===== src/rtl/mem_access_stage.sv =====
// mem_access_stage: MEM stage of the 5-stage MIPS pipeline.
// Drives a req/ack data-memory bus and stalls the upstream pipeline while a
// load or store is outstanding. Optional bus timeout with abort is enabled by
// defining MEM_TIMEOUT_EN; without it REQ waits for DmAck indefinitely.
module mem_access_stage (
    input  logic        clk,
    input  logic        rst,
    input  logic [3:0]  ExMemWb,
    input  logic        ExMemRead,
    input  logic        ExMemWrite,
    input  logic [31:0] ExMemAdr,
    input  logic [31:0] ExMemWriteD,
    input  logic [4:0]  ExMemRd,
    output logic [3:0]  MemWb,
    output logic [31:0] MemReadD,
    output logic [31:0] MemAdr,
    output logic [4:0]  MemRd,
    output logic        MemStall,
    output logic        MemErr,
    output logic        DmReq,
    output logic        DmWe,
    output logic [31:0] DmAdr,
    output logic [31:0] DmWData,
    input  logic [31:0] DmRData,
    input  logic        DmAck
);

    typedef enum logic [1:0] {
        IDLE = 2'd0,
        REQ  = 2'd1,
        DONE = 2'd2
    } state_t;

    state_t      state_q, state_d;
    logic [31:0] r_data_q, r_data_d;
    logic        mem_op;
    logic        is_store;

    // A store wins when both read and write are requested.
    assign mem_op   = ExMemRead | ExMemWrite;
    assign is_store = ExMemWrite;

`ifdef MEM_TIMEOUT_EN
    localparam int         TIMEOUT = 15;
    localparam logic [3:0] TO_LAST = 4'(TIMEOUT - 1);

    logic [3:0] to_cnt_q, to_cnt_d;
    logic       mem_err_q, mem_err_d;
`endif

    // State, captured read data and optional timeout bookkeeping.
    always_ff @(posedge clk or negedge rst) begin
        if (!rst) begin
            state_q   <= IDLE;
            r_data_q  <= 32'd0;
`ifdef MEM_TIMEOUT_EN
            to_cnt_q  <= 4'd0;
            mem_err_q <= 1'b0;
`endif
        end else begin
            state_q   <= state_d;
            r_data_q  <= r_data_d;
`ifdef MEM_TIMEOUT_EN
            to_cnt_q  <= to_cnt_d;
            mem_err_q <= mem_err_d;
`endif
        end
    end

    // Next-state logic: one IDLE stall cycle, REQ until ack (or abort), one DONE cycle.
    always_comb begin
        state_d   = state_q;
        r_data_d  = r_data_q;
`ifdef MEM_TIMEOUT_EN
        to_cnt_d  = to_cnt_q;
        mem_err_d = 1'b0;
`endif
        case (state_q)
            IDLE: begin
                if (mem_op) begin
                    state_d  = REQ;
`ifdef MEM_TIMEOUT_EN
                    to_cnt_d = 4'd0;
`endif
                end
            end
            REQ: begin
                if (DmAck) begin
                    state_d  = DONE;
                    r_data_d = is_store ? 32'd0 : DmRData;
                end
`ifdef MEM_TIMEOUT_EN
                else if (to_cnt_q == TO_LAST) begin
                    state_d   = DONE;
                    r_data_d  = 32'hDEADBEEF;
                    mem_err_d = 1'b1;
                end else begin
                    to_cnt_d = to_cnt_q + 4'd1;
                end
`endif
            end
            DONE: begin
                state_d = IDLE;
            end
            default: begin
                state_d = IDLE;
            end
        endcase
    end

    // Outputs: pass-through, bubble while stalled, bus drive only in REQ; all zero in reset.
    always_comb begin
        MemWb    = 4'd0;
        MemReadD = 32'd0;
        MemAdr   = 32'd0;
        MemRd    = 5'd0;
        MemStall = 1'b0;
        DmReq    = 1'b0;
        DmWe     = 1'b0;
        DmAdr    = 32'd0;
        DmWData  = 32'd0;
        if (rst) begin
            case (state_q)
                IDLE: begin
                    MemAdr = ExMemAdr;
                    MemRd  = ExMemRd;
                    if (mem_op) begin
                        MemStall = 1'b1;
                    end else begin
                        MemWb = ExMemWb;
                    end
                end
                REQ: begin
                    MemAdr   = ExMemAdr;
                    MemRd    = ExMemRd;
                    MemStall = 1'b1;
                    DmReq    = 1'b1;
                    DmWe     = is_store;
                    DmAdr    = ExMemAdr;
                    DmWData  = ExMemWriteD;
                end
                DONE: begin
                    MemWb    = ExMemWb;
                    MemAdr   = ExMemAdr;
                    MemRd    = ExMemRd;
                    MemReadD = r_data_q;
                end
                default: begin
                    MemStall = 1'b0;
                end
            endcase
        end
    end

`ifdef MEM_TIMEOUT_EN
    assign MemErr = rst & mem_err_q;
`else
    assign MemErr = 1'b0;
`endif

endmodule


===== config.mk =====
export PLATFORM = asap7
export DESIGN_NAME = mem_access_stage
export DESIGN_NICKNAME = d
export VERILOG_FILES = /design/src/rtl/mem_access_stage.sv
export SDC_FILE = /design/constraint.sdc
export NUM_CORES = 1
export LEC_CHECK = 0
export BUFFER_PORTS_ARGS = -buffer_cell BUFx4_ASAP7_75t_R
export CAP_MARGIN = 20
export CORE_UTILIZATION = 35
export CORNER = TC
export CTS_BUF_LIST = BUFx8_ASAP7_75t_R BUFx16f_ASAP7_75t_R
export DETAILED_ROUTE_END_ITERATION = 12
export PLACE_DENSITY = 0.71
export SLEW_MARGIN = 10
export SYNTH_ARGS = -nofsm -noshare
export SYNTH_HDL_FRONTEND = slang
export SYNTH_SLANG_ARGS = --single-unit

===== constraint.sdc =====
# times in ps, capacitances in fF
create_clock -name clk -period 470 [get_ports clk]
set_input_delay 94 -clock clk [delete_from_list [all_inputs] [get_ports clk]]
set_output_delay 94 -clock clk [all_outputs]
set_load 1 [all_outputs]

==> flow_metrics.tcl, run 1 <==
set metrics [dict create \
    wl_m4_um 248 \
    clkSlewWorstSetupHoldPaths_ps 14 \
    m4_usage 0.0896 \
    synth.avg_cell_area_um2 0.123 \
    grt_usage 0.103 \
    area_delta_synth_final_pct 67.1 \
    grt_pass1_vias 4113 \
    synth_cells 325 \
    hold_viol 0 \
    stdcell_area_um2 66.9 \
    postCtsResizedCells 0 \
    skew_ps 1.24 \
    hp-class "input pin to async pin" \
    rr_worst_depth 4 \
    grt_pass1_wl_mm 2.14 \
    wl_per_cell_um 2.15 \
    htreeDepth 2 \
    postCtsSetupBuffers 0 \
    clock_sinks 34 \
    grt_setup_unrepaired "no" \
    vdd_ir_drop_max_mv 3.79 \
    io_pins 251 \
    root_buffer "BUFx8" \
    wl_mm 1.41 \
    final-setup-viol-count 0 \
    top_usage_layer "M2" \
    yosysSeqAreaShare 0.322 \
    ant_nets 0 \
    cts_hold_buffers 0 \
    yosysWarnings 1 \
    cp_slowest_cell "DFFASRHQNx1" \
    wl_m3_um 599 \
    ys_seq_elements 34 \
    drt_iter0_drc 73 \
    core_um2 112 \
    crit_type "flop to output port" \
    synth_top_area_frac 0.322 \
    syn_area_um2 40.0 \
    vias_per_cell 6.38 \
    dp_cells 651 \
    slew-limit-headroom 0.571 \
    drive_gt1_frac 0.579 \
    p_leak_nw 66.7 \
    fin_crit_sh 0.926 \
    r2r-start "state_q[1]$_DFFE_PN0P_" \
    wl_m2_um 456 \
    power_density_nw_per_um2 6380 \
    critPathMaxStageDelay_ps 77 \
    grt_max_degree 44 \
    synth_area_leader_cell "DFFASRHQNx1" \
    nFillCells 616 \
    cts_buffers 5 \
    design.die.area_um2 161 \
    instances_no_fill 658 \
    crit_start "state_q[0]$_DFFE_PN0P_" \
    crit_path_start_kind "flop" \
    worstPathRequired_ps 376 \
    die_h_um 12.7 \
    worstSetupEndpoint "MemReadD[17]" \
    drt_first_pass_iters 4 \
    fin_crit_ps 435 \
    r2r-end "r_data_q[8]$_DFFE_PN0P_" \
    grt-ovfl-total 0 \
    cts_tree "built" \
    critPathMaxFanout 36 \
    start_util 0.357 \
    synth_cell_types 23 \
    dpl_cell_area_um2 65.7 \
    cp-end-kind "output port" \
    clkLatencyLatePin_ps 46 \
    fp.dieW_um 12.7 \
    r2r_slack_ps 216 \
    setup-tns-final_ps 0 \
    path_cells "INVx3 -> OR3x1 -> BUFx3 -> NOR2x2 -> BUFx4" \
    clk_path_buf_depth 2 \
    dp.final_hpwl_mm 1.14 \
    tightest_slew_ps 137 \
    layout.nets 690 \
    n_antenna_cell 0 \
    port_buffers 249 \
    drv_cap 0 \
    rows 39 \
    drc 0 \
    fmax_ghz 2.30 \
    gp_congestion 0.595 \
    num_vias 4198 \
    grtUsagem3 0.176 \
    arrival_ps 341 \
    status "finished, final reports clean" \
    final_max_slew_viol_count 0 \
    synthTopCellsByArea "DFFASRHQNx1 32%, AND3x1 16%, NOR2x2 11%" \
    use_m2 0.200 \
]
cell usage in the layout, fill, tap and decap left out, types with 4 or more instances in the layout:
master | Yosys | final
BUFx3 | 11 | 4
BUFx8 | 0 | 6
AND2x2 | 38 | 38
AND5x1 | 32 | 32
AO21x1 | 32 | 32
INVx1 | 35 | 35
DFFASRHQNx1 | 34 | 34
AND3x1 | 71 | 71
NOR2x2 | 30 | 30
BUFx4 | 0 | 249
TIEHIx1 | 1 | 34
worst max-delay path, delay by kind of cell (launching register included):
| kind | cells | cell delay (ps) |
|---|---|---|
| buf+inv | 3 | 149 |
| flops | 1 | 77 |
| simple gates | 2 | 54 |
logic make-up (layout without fill, tap and decap cells):
logic type / Yosys count / count (layout) / share of synthesized area
simple gates: 178 / 178 / 0.460
other cells: 2 / 35 / 0.00219
buf+inv: 77 / 299 / 0.140
flops: 34 / 34 / 0.322
compound gates: 34 / 34 / 0.0758
synth_stat cells:
library cell	instances
TIEHIx1	1
OR2x2	1
TIELOx1	1
OA211x2	1
AO21x1	32
DFFASRHQNx1	34
AND3x4	1
BUFx4f	4
OR3x2	1
NOR2x1	2
OR3x1	2
INVx3	1
BUFx2	19
BUFx12f	3
AND3x1	71
BUFx6f	2
INVx1	35
INVx2	2
AND5x1	32
BUFx3	11
NOR2x2	30
AND2x2	38
OAI21x1	1
metal layers:
layer / up-vias / part of all wire
M4: 119 / 0.18
M3: 376 / 0.42
M7: - / 0
M6: 0 / 0
M1: 1575 / -
M5: 0 / 0.076
M2: 2128 / 0.32
layout make-up:
type                    count  area [um^2]  area share
well taps                  78         2.27      0.0340
clock buffers               6         1.05      0.0157
multi-input cells         212         21.4       0.320
tie cells                  35         1.53      0.0229
repair buffers            254         25.9       0.387
clock inverters             1       0.0729     0.00109
flip-flops and latches     34         12.9       0.193
inverters                  38         1.72      0.0257
power by group:
group          switching (mW)  internal (mW)
logic                  0.0936          0.115
clock network          0.0292         0.0441
registers              0.0322          0.112
total                   0.155          0.272
state kept, by name, summed over array words and instances, names as in the netlist:
name / flops
r_data_q: 32
state_q: 2
metrics by stage:
stage	hold slack (ps)	utilization	setup WS [ps]	power [mW]
after global placement	74.5	0.587	76.3	0.354
after CTS	57.2	0.597	38.6	0.430
after floorplan	72.5	-	169	0.278
after detailed placement	74.8	0.587	72.3	0.355
after global routing	56.6	0.597	21.1	0.444
final	57.0	0.597	34.6	0.427
worst min-delay path by stage:
stage	startpoint	to	slack, ps	depth (start not counted)
floorplan	r_data_q[0]$_DFFE_PN0P_	r_data_q[0]$_DFFE_PN0P_	73	2
global placement	r_data_q[31]$_DFFE_PN0P_	r_data_q[31]$_DFFE_PN0P_	75	2
detailed placement	r_data_q[0]$_DFFE_PN0P_	r_data_q[0]$_DFFE_PN0P_	75	2
CTS	rst	state_q[1]$_DFFE_PN0P_	57	1
global route	rst	state_q[1]$_DFFE_PN0P_	57	1
finish	rst	state_q[1]$_DFFE_PN0P_	57	1
(Power assumes the default switching activity.)
==> run 2: changes to the inputs <==
Settings changed: CORE_ASPECT_RATIO set to 1.5.
==> run 2 against run 1 <==
  * Register-to-register slack gained 17 ps
  * Worst setup slack better by 1.4 ps
  * Die area up 0.55%
  * Via count down 0.48%
  * Cell count is 2.7% higher
  * Critical path depth unchanged
  * Largest power group unchanged
==> flow_metrics.tcl, run 2 (same netlist as run 1, synthesis figures left out) <==
set metrics [dict create \
    largest-register "r_data_q" \
    drt_first_pass_iters 3 \
    final_common_cell "BUFx4" \
    drv_cap 0 \
    grt_usage 0.108 \
    design.die.area_um2 162 \
    instances_no_fill 676 \
    wl_m3_um 666 \
    wl_m4_um 288 \
    setup-tns-final_ps 0 \
    utilization 0.597 \
    clock_sinks 34 \
    crit_path_start_kind "flop" \
    hold_ws_ps 68.5 \
    postCtsSetupBuffers 0 \
    final_cell_mix "249 x BUFx4, 71 x AND3x1, 38 x AND2x2, 35 x INVx1" \
    drive_gt1_frac 0.579 \
    critPathMaxFanout 36 \
    num_vias 4178 \
    power_density_nw_per_um2 6260 \
    pwr-share-seq 0.346 \
    clk_path_buf_depth 2 \
    area_delta_synth_final_pct 68.3 \
    cts_buffers 5 \
    layout.nets 690 \
    largestRegisters "r_data_q (32), state_q (2)" \
    fmax_ghz 2.30 \
    power_frac_clock 0.158 \
    ant_nets 0 \
    cts_tree "built" \
    intPower_uw 265 \
    p_switching_uw 156 \
    hold_viol 0 \
    wl_per_cell_um 2.16 \
    layout_setup_ws_ps 36.0 \
    fin_crit_sh 0.923 \
    io_pins 251 \
    clkLatencyLatePin_ps 47 \
    skew_ps 2.22 \
    grt_setup_unrepaired "no" \
    crit_type "flop to output port" \
    die_h_um 15.1 \
    slew-limit-headroom 0.243 \
    root_buffer "BUFx8" \
    vdd_ir_drop_max_mv 1.86 \
    grt-ovfl-total 0 \
    htreeDepth 2 \
    dp_cells 669 \
    core_um2 113 \
    port_buffers 249 \
    final_max_slew_viol_count 0 \
    combinationalPowerShare 0.496 \
    p_leak_nw 66.6 \
    gp_congestion 0.635 \
    rr_worst_depth 3 \
    place_ws_ps 75.6 \
    fin_crit_ps 434 \
    total_power_uw 421 \
    worstPathRequired_ps 376 \
    tightest_slew_ps 242 \
    cts_hold_buffers 0 \
    cp-end-kind "output port" \
    stdcell_area_um2 67.3 \
    dp.final_hpwl_mm 1.19 \
    grt_max_degree 107 \
    swShare 0.370 \
    arrival_ps 340 \
    largest_register_ffs 32 \
    postCtsResizedCells 0 \
    n_antenna_cell 0 \
    fp.dieW_um 10.7 \
    final-setup-viol-count 0 \
    wl_mm 1.46 \
    wl_m2_um 403 \
    clkSlewWorstSetupHoldPaths_ps 15 \
    start_util 0.355 \
    grt_pass1_vias 4146 \
    dpl_cell_area_um2 66.3 \
    drt_iter0_drc 111 \
    status "finished, final reports clean" \
    rows 48 \
    vias_per_cell 6.18 \
    grt_pass1_wl_mm 2.18 \
    drc 0 \
    hp-class "input pin to async pin" \
]
run 2: final timing paths:
kind                                    startpoint                  endpoint  slack, ps
min in group clk           r_data_q[0]$_DFFE_PN0P_   r_data_q[0]$_DFFE_PN0P_         76
hold / removal                                 rst  r_data_q[31]$_DFFE_PN0P_         68
setup reg to reg            state_q[1]$_DFFE_PN0P_   r_data_q[6]$_DFFE_PN0P_        233
hold reg to reg            r_data_q[0]$_DFFE_PN0P_   r_data_q[0]$_DFFE_PN0P_         76
max in group asynchronous                      rst   r_data_q[8]$_DFFE_PN0P_        337
setup / recovery            state_q[0]$_DFFE_PN0P_               MemReadD[8]         36
run 2: worst max-delay path: stages (launching register included):
cell and delay [ps]:
DFFASRHQNx1 78, INVx3 51, OR3x1 31, BUFx3 65
NOR2x2 21, BUFx4 31
run 2: layer usage:
layer,track usage,part of all wire,vias up
M4,0.108,0.20,106
M7,0,0,-
M5,0.0498,0.069,0
M2,0.180,0.28,2100
M3,0.202,0.46,397
M6,0,0,0
M1,-,-,1575
run 2: power by group through the flow:
stage	Clock (mW)	Combinational [mW]	Sequential, mW
2_1_floorplan	0	0.135	0.143
3_3_place_gp	0	0.207	0.147
3_5_place_dp	0	0.208	0.147
4_1_cts	0.0674	0.209	0.146
5_1_grt	0.0704	0.218	0.147
6_report	0.0667	0.209	0.146
run 2: final cells by class:
cell class              instances  area (um^2)
fillers                       630         45.4
repair buffers                254         26.0
multi-input cells             212         21.4
flip-flops and latches         34         12.9
well taps                      96         2.80
inverters                      38         1.72
tie cells                      35         1.53
clock buffers                   5        0.875
clock inverters                 2        0.117
==> run 3: changes to the inputs <==
Settings changed: PLACE_DENSITY 0.71 to 0.78, SLEW_MARGIN 10 to unset.
==> run 3 against run 2 <==
  * Clock power rose by 14%
  * Sequential cell count did not move
  * Sequential power barely moved
  * Worst hold slack got worse by 17 ps
  * Count of clock-buffer cells in the layout rose by 1
  * Combinational power barely moved
  * Core utilization rose by 0.18 points
  * Critical path depth did not move
  * Die area did not move
  * Maximum frequency rose by 0.50%
  * Critical endpoint unchanged
==> flow_metrics.tcl, run 3 (same netlist as run 1, synthesis figures left out) <==
set metrics [dict create \
    final_common_cell "BUFx4" \
    postCtsResizedCells 0 \
    power_density_nw_per_um2 6370 \
    num_vias 4080 \
    wl_mm 1.37 \
    clkSlewWorstSetupHoldPaths_ps 15 \
    cts_hold_buffers 0 \
    p_leak_nw 66.9 \
    gp_congestion 0.603 \
    design.die.area_um2 162 \
    wl_m4_um 235 \
    ant_nets 0 \
    core_um2 113 \
    port_buffers 249 \
    fmax_ghz 2.32 \
    fp.dieW_um 10.7 \
    cts_tree "built" \
    wl_m3_um 633 \
    arrival_ps 338 \
    rows 48 \
    largest-register "r_data_q" \
    cts_buffers 5 \
    nFillCells 577 \
    utilization 0.599 \
    drive_gt1_frac 0.580 \
    vias_per_cell 6.03 \
    root_buffer "BUFx8" \
    tightest_slew_ps 135 \
    grt_max_degree 65 \
    hold_viol 0 \
    postCtsSetupBuffers 0 \
    clock_sinks 34 \
    start_util 0.355 \
    grt_pass1_vias 4202 \
    htreeDepth 2 \
    clk_path_buf_depth 2 \
    critPathMaxFanout 36 \
    final_cell_mix "249 x BUFx4, 71 x AND3x1, 38 x AND2x2, 35 x INVx1" \
    grt_usage 0.103 \
    slew-limit-headroom 0.577 \
    cp-end-kind "output port" \
    drv_cap 0 \
    crit_path_start_kind "flop" \
    hp-class "input pin to async pin" \
    wl_per_cell_um 2.02 \
    layout.nets 690 \
    grt_setup_unrepaired "no" \
    crit_type "flop to output port" \
    grt_pass1_wl_mm 2.11 \
    largest_register_ffs 32 \
    skew_ps 1.99 \
    dp.final_hpwl_mm 1.14 \
    final_max_slew_viol_count 0 \
    clkLatencyLatePin_ps 47 \
    vdd_ir_drop_max_mv 2.12 \
    die_h_um 15.1 \
    multi_input_area_um2 21.4 \
    io_pins 251 \
    status "finished, final reports clean" \
    wl_m2_um 379 \
    seq_area_um2 12.9 \
    setup-tns-final_ps 0 \
    final-setup-viol-count 0 \
    drt_iter0_drc 56 \
    grt-ovfl-total 0 \
    largestRegisters "r_data_q (32), state_q (2)" \
    fin_crit_sh 0.919 \
    worstPathRequired_ps 376 \
    area_delta_synth_final_pct 68.8 \
    drt_first_pass_iters 4 \
    fin_crit_ps 432 \
    n_antenna_cell 0 \
    drc 0 \
]
==> run 3: cell count changes in the layout (fill, tap and decap cells not counted) <==
cell / previous run / this run
BUFx10: 1 / 0
INVx2: 4 / 3
BUFx6f: 0 / 2
BUFx8: 5 / 6
INVx4: 0 / 1
BUFx3: 4 / 3
==> run 3: worst max-delay path, cell delays in order (launching register included) <==
cell and delay [ps]:
DFFASRHQNx1 77, INVx3 48, OR3x1 31, BUFx6f 56, NOR2x2 21, BUFx4 31
==> run 3: worst paths after layout <==
path                                          start                  endpoint  slack (ps)  cells after the start
min in group clk           r_data_q[31]$_DFFE_PN0P_  r_data_q[31]$_DFFE_PN0P_          77                      2
setup reg to reg             state_q[1]$_DFFE_PN0P_   r_data_q[4]$_DFFE_PN0P_         191                      4
hold reg to reg            r_data_q[31]$_DFFE_PN0P_  r_data_q[31]$_DFFE_PN0P_          77                      2
max in group asynchronous                       rst   r_data_q[4]$_DFFE_PN0P_         335                      2
setup / recovery             state_q[0]$_DFFE_PN0P_               MemReadD[8]          38                      5
hold / removal                                  rst  r_data_q[31]$_DFFE_PN0P_          51                      1
==> run 3: area by class of cell <==
cell class,count,area share
tap,96,0.0415
sequential,34,0.191
multi-input combinational,212,0.317
timing repair buffer,254,0.385
tie,35,0.0227
clock buffer,6,0.0155
inverter,38,0.0255
clock inverter,2,0.00216
==> run 3: where the power goes <==
group,total (mW),internal (mW),leakage (nW),switching [mW]
logic,0.208,0.115,59.9,0.0924
registers,0.146,0.112,5.40,0.0337
clock network,0.0760,0.0448,1.59,0.0312
==> run 3: routing by layer <==
metal | global-route usage | vias up | share of wire
M7 | 0 | - | 0
M6 | 0 | 0 | 0
M5 | 0.0564 | 0 | 0.087
M4 | 0.0815 | 126 | 0.17
M3 | 0.198 | 387 | 0.46
M2 | 0.173 | 1991 | 0.28
M1 | - | 1576 | -
==> run 3: stage by stage <==
step | power (mW) | hold slack (ps) | instance area [um^2] | setup slack [ps] | cells
detailed placement | 0.356 | 76.3 | 66.3 | 90.1 | 669
finish | 0.430 | 51.1 | 67.5 | 38.2 | 677
global placement | 0.354 | 76.0 | 66.3 | 93.3 | 669
global route | 0.445 | 48.4 | 67.5 | 30.9 | 677
floorplan | 0.278 | 72.5 | 41.5 | 169 | 358
CTS | 0.431 | 50.7 | 67.5 | 46.9 | 677
